==> src/rtl/shift_seq_ctrl_pkg.sv <==
// Shared types for the shift-register command sequencer.
// The rotate variant of the sequencer is selected with SHIFT_ROTATE_EN.
package shift_ctrl_pkg;

  // Encodings match the {S0,S1} mode select of the shift register.
  typedef enum logic [1:0] {
    OP_NOP  = 2'b00,
    OP_SHL  = 2'b01,
    OP_SHR  = 2'b10,
    OP_LOAD = 2'b11
  } op_e;

  typedef enum logic [1:0] {
    ST_IDLE = 2'b00,
    ST_EXEC = 2'b01,
    ST_DONE = 2'b10
  } state_e;

endpackage

==> src/rtl/shift_seq_ctrl_if.sv <==
// Command channel into the shift sequencer.
// Handshake: a command transfers on a rising edge where CMD_VALID & CMD_READY;
// the master holds OP/CNT/FILL/DATA stable while CMD_VALID is high and not yet accepted.
interface shift_seq_ctrl_if #(
  parameter int C_NUM_BITS = 4,
  parameter int C_CNT_BITS = $clog2(C_NUM_BITS + 1)
);
  logic                  CMD_VALID;
  logic                  CMD_READY;
  logic [1:0]            CMD_OP;
  logic [C_CNT_BITS-1:0] CMD_CNT;
  logic                  CMD_FILL;
  logic [C_NUM_BITS-1:0] CMD_DATA;

  modport master (
    output CMD_VALID, CMD_OP, CMD_CNT, CMD_FILL, CMD_DATA,
    input  CMD_READY
  );

  modport slave (
    input  CMD_VALID, CMD_OP, CMD_CNT, CMD_FILL, CMD_DATA,
    output CMD_READY
  );
endinterface

==> src/rtl/shift_seq_ctrl_cnt.sv <==
// Loadable down-counter for the shift sequencer; the load value is clamped to
// the register width and 'last' flags the final count of an EXEC run.
module shift_cnt #(
  parameter int C_NUM_BITS = 4,
  parameter int C_CNT_BITS = $clog2(C_NUM_BITS + 1)
) (
  input  logic                  clk,
  input  logic                  rst_n,
  input  logic                  load,
  input  logic [C_CNT_BITS-1:0] load_val,
  input  logic                  dec,
  output logic                  last
);

  localparam logic [C_CNT_BITS-1:0] MAX_CNT = C_CNT_BITS'(C_NUM_BITS);

  logic [C_CNT_BITS-1:0] count;
  logic [C_CNT_BITS-1:0] clamped;

  assign clamped = (load_val > MAX_CNT) ? MAX_CNT : load_val;
  assign last    = (count == C_CNT_BITS'(1));

  always_ff @(posedge clk) begin
    if (!rst_n) begin
      count <= '0;
    end else if (load) begin
      count <= clamped;
    end else if (dec && (count != '0)) begin
      count <= count - 1'b1;
    end
  end

endmodule

==> src/rtl/shift_seq_ctrl.sv <==
// Command sequencer that drives univ_shift_reg for a counted number of edges.
// Define SHIFT_ROTATE_EN to feed the shifted-out bit back in instead of CMD_FILL.
module shift_seq_ctrl
  import shift_ctrl_pkg::*;
#(
  parameter int C_NUM_BITS = 4,
  parameter int C_CNT_BITS = $clog2(C_NUM_BITS + 1)
) (
  input  logic                  CK,
  input  logic                  RN,
  shift_seq_ctrl_if.slave       cmd,
  input  logic [C_NUM_BITS-1:0] Q,
  output logic                  S0,
  output logic                  S1,
  output logic                  SRI,
  output logic                  SLI,
  output logic [C_NUM_BITS-1:0] D,
  output logic                  BUSY,
  output logic                  DONE,
  output state_e                state_dbg
);

  state_e                state_q, state_d;
  op_e                   op_q;
  op_e                   cmd_op;
  logic [C_NUM_BITS-1:0] d_q;
  logic                  accept;
  logic                  cnt_last;
  logic [C_CNT_BITS-1:0] cnt_load_val;
  logic                  fill_l;
  logic                  fill_r;

  assign cmd_op        = op_e'(cmd.CMD_OP);
  assign cmd.CMD_READY = (state_q == ST_IDLE);
  assign accept        = cmd.CMD_VALID && cmd.CMD_READY;
  assign cnt_load_val  = (cmd_op == OP_LOAD) ? C_CNT_BITS'(1) : cmd.CMD_CNT;

  shift_cnt #(
    .C_NUM_BITS (C_NUM_BITS),
    .C_CNT_BITS (C_CNT_BITS)
  ) u_cnt (
    .clk      (CK),
    .rst_n    (RN),
    .load     (accept),
    .load_val (cnt_load_val),
    .dec      (state_q == ST_EXEC),
    .last     (cnt_last)
  );

  always_ff @(posedge CK) begin
    if (!RN) begin
      state_q <= ST_IDLE;
      op_q    <= OP_NOP;
      d_q     <= '0;
    end else begin
      state_q <= state_d;
      if (accept) begin
        op_q <= cmd_op;
        if (cmd_op == OP_LOAD) d_q <= cmd.CMD_DATA;
      end
    end
  end

`ifdef SHIFT_ROTATE_EN
  // Rotate: the bit leaving one end re-enters the other.
  logic unused_fill;
  assign unused_fill = cmd.CMD_FILL;
  assign fill_l      = Q[0];
  assign fill_r      = Q[C_NUM_BITS-1];
`else
  logic fill_q;
  logic unused_q;
  assign unused_q = ^Q;

  always_ff @(posedge CK) begin
    if (!RN)         fill_q <= 1'b0;
    else if (accept) fill_q <= cmd.CMD_FILL;
  end

  assign fill_l = fill_q;
  assign fill_r = fill_q;
`endif

  // NOP and zero-count shifts never touch the register: go straight to DONE.
  always_comb begin
    state_d = state_q;
    case (state_q)
      ST_IDLE: begin
        if (accept) begin
          if ((cmd_op == OP_NOP) ||
              ((cmd_op != OP_LOAD) && (cmd.CMD_CNT == '0)))
            state_d = ST_DONE;
          else
            state_d = ST_EXEC;
        end
      end
      ST_EXEC: if (cnt_last) state_d = ST_DONE;
      ST_DONE: state_d = ST_IDLE;
      default: state_d = ST_IDLE;
    endcase
  end

  always_comb begin
    S0  = 1'b0;
    S1  = 1'b0;
    SRI = 1'b0;
    SLI = 1'b0;
    if (state_q == ST_EXEC) begin
      {S0, S1} = op_q;
      if (op_q == OP_SHL) SLI = fill_l;
      if (op_q == OP_SHR) SRI = fill_r;
    end
  end

  assign D         = d_q;
  assign BUSY      = (state_q == ST_EXEC) || (state_q == ST_DONE);
  assign DONE      = (state_q == ST_DONE);
  assign state_dbg = state_q;

endmodule

==> src/flat_wrapper.sv <==
// flat-port wrapper written by rule: the top's interface ports become plain ports
module shift_seq_ctrl_flat import shift_ctrl_pkg::*;
#(
  parameter int C_NUM_BITS = 4,
  parameter int C_CNT_BITS = $clog2(C_NUM_BITS + 1)
)
  (CK, RN, Q, S0, S1, SRI, SLI, D, BUSY, DONE, state_dbg, cmd_CMD_VALID, cmd_CMD_OP, cmd_CMD_CNT, cmd_CMD_FILL, cmd_CMD_DATA, cmd_CMD_READY);
  shift_seq_ctrl_if #(.C_NUM_BITS(C_NUM_BITS), .C_CNT_BITS(C_CNT_BITS)) cmd_i ();
  input  logic CK;
  input  logic RN;
  input  logic [C_NUM_BITS-1:0] Q;
  output logic S0;
  output logic S1;
  output logic SRI;
  output logic SLI;
  output logic [C_NUM_BITS-1:0] D;
  output logic BUSY;
  output logic DONE;
  output state_e state_dbg;
  input wire logic [$bits(cmd_i.CMD_VALID)-1:0] cmd_CMD_VALID;
  input wire logic [$bits(cmd_i.CMD_OP)-1:0] cmd_CMD_OP;
  input wire logic [$bits(cmd_i.CMD_CNT)-1:0] cmd_CMD_CNT;
  input wire logic [$bits(cmd_i.CMD_FILL)-1:0] cmd_CMD_FILL;
  input wire logic [$bits(cmd_i.CMD_DATA)-1:0] cmd_CMD_DATA;
  output wire logic [$bits(cmd_i.CMD_READY)-1:0] cmd_CMD_READY;
  assign cmd_i.CMD_VALID = cmd_CMD_VALID;
  assign cmd_i.CMD_OP = cmd_CMD_OP;
  assign cmd_i.CMD_CNT = cmd_CMD_CNT;
  assign cmd_i.CMD_FILL = cmd_CMD_FILL;
  assign cmd_i.CMD_DATA = cmd_CMD_DATA;
  assign cmd_CMD_READY = cmd_i.CMD_READY;
  shift_seq_ctrl #(.C_NUM_BITS(C_NUM_BITS), .C_CNT_BITS(C_CNT_BITS)) u_core (.CK(CK), .RN(RN), .cmd(cmd_i), .Q(Q), .S0(S0), .S1(S1), .SRI(SRI), .SLI(SLI), .D(D), .BUSY(BUSY), .DONE(DONE), .state_dbg(state_dbg));
endmodule
==> config.mk <==
export PLATFORM = ihp-sg13g2
export DESIGN_NAME = shift_seq_ctrl_flat
export DESIGN_NICKNAME = d
export VERILOG_FILES = /design/src/rtl/shift_seq_ctrl_pkg.sv /design/src/rtl/shift_seq_ctrl_if.sv /design/src/rtl/shift_seq_ctrl_cnt.sv /design/src/rtl/shift_seq_ctrl.sv /design/src/flat_wrapper.sv
export SDC_FILE = /design/constraint.sdc
export NUM_CORES = 1
export LEC_CHECK = 0
export ABC_AREA = 1
export BUFFER_PORTS_ARGS = -buffer_cell sg13g2_buf_4
export CAP_MARGIN = 20
export CORE_MARGIN = 20
export CORE_UTILIZATION = 30
export DETAILED_ROUTE_END_ITERATION = 8
export GPL_TIMING_DRIVEN = 0
export HOLD_SLACK_MARGIN = 0.12
export SKIP_CTS_REPAIR_TIMING = 1
export SYNTH_ARGS = -nofsm -noshare
export SYNTH_HDL_FRONTEND = slang
export SYNTH_SLANG_ARGS = --single-unit
export TNS_END_PERCENT = 1
==> constraint.sdc <==
create_clock -name CK -period 1 [get_ports CK]
set_clock_uncertainty 0.15 [all_clocks]
set_input_delay 0.05 -clock CK [delete_from_list [all_inputs] [get_ports CK]]
set_output_delay 0.05 -clock CK [all_outputs]
set_load 0.01 [all_outputs]
==> results of run 1 <==
==> per-layer routing <==
layer	vias to the layer above	wire length, um
Metal1	437	-
Metal3	6	1220
Metal5	-	0
Metal4	0	27
Metal2	293	1770
==> cell usage in the layout, fill, tap and decap left out <==
master	n
buf_8	2
dfrbpq_2	2
nand2b_1	3
tiehi	12
nand2_1	19
nor2_1	9
nor2_2	3
dfrbpq_1	10
dlygate4sd3_1	11
nor2b_1	3
buf_2	3
nor3_2	2
inv_1	16
a21oi_1	9
nor4_2	2
inv_4	1
nand3_1	4
a21oi_2	1
nand2_2	3
inv_2	2
o21ai_1	10
buf_4	25
buf_1	11
==> critical path: stages <==
cell and delay (ps):
buf_4 60, dlygate4sd3_1 390, nand2_1 130, inv_1 60
nand2_2 110, o21ai_1 120, a21oi_1 50
==> final timing paths <==
| kind | start | to | slack [ps] |
|---|---|---|---|
| max | cmd_CMD_OP[1] | u_core.D[3]$_SDFFE_PN0P_ | -70 |
| max reg2reg | u_core.state_dbg[0]$_SDFFE_PN0P_ | u_core.u_cnt.count[0]$_SDFFE_PN0P_ | -40 |
| min | cmd_CMD_FILL | u_core.fill_l$_SDFFE_PN0P_ | -70 |
| min reg2reg | u_core.D[0]$_SDFFE_PN0P_ | u_core.D[0]$_SDFFE_PN0P_ | 150 |
==> report_power, final <==
group	total (W)	internal [W]	switching, W
clock network	0.000160	0.0000603	0.000100
logic	0.000332	0.000173	0.000159
registers	0.000734	0.000708	0.0000254
==> area by class of cell <==
class / count / area, um^2 / share of cell area
inverter: 19 / 112 / 0.0533
buffer: 1 / 7.26 / 0.00344
sequential: 12 / 591 / 0.280
tie: 12 / 87.1 / 0.0413
multi-input combinational: 68 / 622 / 0.295
timing repair buffer: 48 / 662 / 0.314
clock buffer: 3 / 27.2 / 0.0129
==> cell families after synthesis <==
group,after synthesis,synth area share
flip-flops,12,0.458
AND/OR/NAND/NOR,48,0.308
buffers and inverters,20,0.0876
AO/OA/AOI/OAI,20,0.141
other,1,0.00565
==> per-stage QoR <==
step	power (W)	std cells	utilization	setup WS [ps]	hold WS, ps
3_5_place_dp	0.000994	139	0.444	-87.9	68.6
3_3_place_gp	0.000981	137	0.441	-68.7	61.0
4_1_cts	0.00115	142	0.451	-285	-124
2_1_floorplan	0.000880	112	-	25.5	-12.9
5_1_grt	0.00128	163	0.538	-128	-80.3
6_report	0.00123	163	0.538	-68.3	-73.9
==> sequential cells by signal, summed over array words and instances (netlist names) <==
register	cells
u_core.D	4
u_core.fill_l	1
u_core.op_q	2
u_core.state_dbg	2
u_core.u_cnt.count	3
==> out/results.ini, run 1 <==
[outcome]
status = finished, violations left
violations = negative hold slack, negative setup slack

[sta]
max_slew_margin = 0.910
setup_violations = 10
worstMarginPinSlew_ps = 227
max_freq_ghz = 0.936
fin_crit_sh = 1.07
finalSetupTns_ps = -429
fin_hold_ws_ps = -73.9
fin_ws_ps = -68.3
hold_violations = 1
drv_slew = 0
rsz0062_at_grt = true
fin_crit_ps = 1070
drv_fanout = 0

[worst_setup_path]
cp.required_ps = 910
worstPathMaxFanout = 8
start_kind = input pin
ff2ff_path_depth = 5
worstPathArrival_ps = 980
cp-end-kind = flop
crit_type = input pin to flop

[drt]
firstDrtPassIters = 4
via_per_inst = 4.52
drt-wirelength-per-cell_um = 18.5
wl_um = 3020
drtIter0Drc = 32
ant_nets = 0
vias = 736
drc_errors = 0

[floorplanning]
dieArea_um2 = 11100
pin_count = 30
rows = 16
die_w_um = 105
start_util = 0.328
die_y_um = 105
core_um2 = 3920
taps = 0

[global_route]
grt-ovfl-total = 0
grt_pass1_vias = 666
antenna_found_initial = 0
grtUsagemetal3 = 0.0544
grt_max_degree = 9
grt_util_metal4 = 0
grt.busiest_layer = Metal2
grtUsageTotal = 0.0349
grt_pass1_wl_um = 4120
metal2_usage = 0.0900

[pwr]
cellPowerDensity_nw_per_um2 = 581
p_leak_nw = 123
vdd_drop_max_uv = 4240

[cts]
max-clock-path-buffers = 2
path_clk_slew_ps = 70
root_buffer = buf_2
clock_sinks = 12
htreeDepth = 1
cts_made_buffers = 3
cts_tree = done
insertion_delay_ps = 170

[run]
max-cap-violations = 0

[min_path]
hold_path.class = input pin to flop
hold_depth = 3

[cells_and_area]
drive_above_1_share = 0.282
layout.nets = 182
diodes = 0
final_cell_area_um2 = 2110
fillCellCount = 251
areaGrowthSynthToFinish_pct = 64.3

[placed_design]
placed_area_um2 = 1740
hpwl_um = 2290
place_congestion = 0.494
io_buffers = 25

[synthesis]
syn_area_per_cell_um2 = 12.7
yosysTopAreaCell = dfrbpq_1
ys.flop_type = dfrbpq_1
synth_top_cell_area_share = 0.458
synth.most_common_cell = nand2_1
ys_warn_count = 1
syn_area_um2 = 1280
synthTopCellsByArea = dfrbpq_1, nand2_1, inv_1
ys_ff_latch = 12
ys_seq_area_frac = 0.458
synth.cells.most_frequent = nand2_1, inv_1, dfrbpq_1
yosysUniqueCellTypes = 17
synth_cells = 101

Note: power is estimated with default switching activity, not from simulation.
==> inputs of run 2 (changes only) <==
- CELL_PAD_IN_SITES_DETAIL_PLACEMENT: unset -> 1
- CELL_PAD_IN_SITES_GLOBAL_PLACEMENT: unset -> 1
- PLACE_DENSITY_LB_ADDON: unset -> 0.1
- clock period: 1 -> 1.1 ns (I/O delays scaled with it)
==> run 2 against run 1 <==
Compared with the run above:
- global-route usage grew 0.44 points
- register-to-register slack gained 110 ps
- non-clock buffer count shrank 3
- largest power group unchanged
- cell count shrank 1.8%
- sequential power shrank 9.5%
- the flow now finishes without violations
- utilization shrank 1.0 points
- via count grew 2.6%
- count of clock-buffer cells in the layout is the same
- worst setup slack gained 110 ps
==> out/results.ini, run 2 (synthesized netlist as in run 1, its figures left out) <==
[pwr]
cellPowerDensity_nw_per_um2 = 532
p_total_w = 0.00110
p_leak_nw = 113
vdd_drop_max_uv = 3730

[cts]
root_buffer = buf_2
path_clk_slew_ps = 80
cts_tree = done
cts_made_buffers = 3
htreeDepth = 1
max-clock-path-buffers = 2
clock_sinks = 12
insertion_delay_ps = 170

[outcome]
status = finished clean

[worst_setup_path]
cp.required_ps = 890
cp-end-kind = output port
ff2ff_path_depth = 5
worstPathArrival_ps = 850
worstPathMaxFanout = 6
r2r_start = u_core.state_dbg[1]$_SDFFE_PN0P_
r2r_end = u_core.D[2]$_SDFFE_PN0P_
crit_type = flop to output port
start_kind = flop
r2r_setup_slack_ps = 70

[cells_and_area]
areaGrowthSynthToFinish_pct = 61.2
fillCellCount = 293
multi_input_area_um2 = 608
layout_commonest_cell = buf_4
register_area_um2 = 590
final_cell_mix = buf_4, nand2_1, inv_1
final_cell_area_um2 = 2070
largest_reg_flops = 4
diodes = 0
drive_above_1_share = 0.256
layout.nets = 179
fin_util = 0.528

[placed_design]
place_congestion = 0.491
io_buffers = 25
placed_area_um2 = 1740
pre_cts_ws_ps = -58.2
hpwl_um = 2500

[sta]
finalSetupTns_ps = 0
fin_ws_ps = 46.0
worstMarginPinSlew_ps = 186
drv_fanout = 0
fin_crit_ps = 1050
max_slew_margin = 0.926
rsz0062_at_grt = true
fin_crit_sh = 0.958
hold_violations = 0
drv_slew = 0
max_freq_ghz = 0.949
setup_violations = 0

[drt]
firstDrtPassIters = 4
drc_errors = 0
vias = 755
drt-wirelength-per-cell_um = 19.4
drtIter0Drc = 30
wl_um = 3100
wl_metal2_um = 1740
ant_nets = 0
wl_metal3_um = 1360
via_per_inst = 4.72
wl_metal4_um = 0

[min_path]
min-delay-start = cmd_CMD_VALID
hold_depth = 6
hold-path-endpoint = u_core.D[3]$_SDFFE_PN0P_
hold_path.class = input pin to flop

[global_route]
grt_pass1_wl_um = 4770
grt_max_degree = 9
antenna_found_initial = 0
grt-ovfl-total = 0
grt_pass1_vias = 751
grtUsageTotal = 0.0393

[floorplanning]
pin_count = 30
die_w_um = 105
core_um2 = 3920
start_util = 0.328
taps = 0
die_y_um = 105
dieArea_um2 = 11100
rows = 16

[run]
max-cap-violations = 0

run 2: per-stage QoR:
stage                     instances  hold WS (ps)
after detailed placement        139          74.6
after floorplan                 112         -7.93
final                           160           117
after global routing            160           129
after CTS                       142          -119
after global placement          137          66.6
run 2: final cells by class:
class,count,share of cell area
Buffer,1,0.00351
Clock buffer,3,0.0131
Inverter,19,0.0517
Multi-Input combinational cell,68,0.294
Sequential cell,12,0.285
Tie cell,12,0.0421
Timing Repair Buffer,45,0.311
run 2: worst max path at each step:
| stage | from | end | depth (start not counted) |
|---|---|---|---|
| 2_1_floorplan | u_core.state_dbg[1]$_SDFFE_PN0P_ | u_core.u_cnt.count[1]$_SDFFE_PN0P_ | 6 |
| 3_3_place_gp | u_core.state_dbg[1]$_SDFFE_PN0P_ | u_core.D[3]$_SDFFE_PN0P_ | 4 |
| 3_5_place_dp | u_core.state_dbg[1]$_SDFFE_PN0P_ | u_core.D[2]$_SDFFE_PN0P_ | 4 |
| 4_1_cts | u_core.state_dbg[0]$_SDFFE_PN0P_ | SRI | 5 |
| 5_1_grt | u_core.state_dbg[0]$_SDFFE_PN0P_ | SRI | 5 |
| 6_report | u_core.state_dbg[0]$_SDFFE_PN0P_ | SRI | 5 |
run 2: per-layer routing:
layer | part of all wire | track usage | vias up
Metal5 | 0 | 0 | -
Metal1 | - | - | 433
Metal4 | 0 | 0 | 0
Metal3 | 0.44 | 0.0594 | 0
Metal2 | 0.56 | 0.104 | 322
run 2: power breakdown:
group / total, W / switching [W] / internal, W
Combinational: 0.000284 / 0.000138 / 0.000146
Clock: 0.000153 / 0.0000975 / 0.0000551
Sequential: 0.000664 / 0.0000227 / 0.000642
run 2: critical path, stage by stage (launching register included):
cell      delay, ps
dfrbpq_2        240
inv_1            60
nor2_2           70
inv_2            70
nor4_2          100
buf_4           130
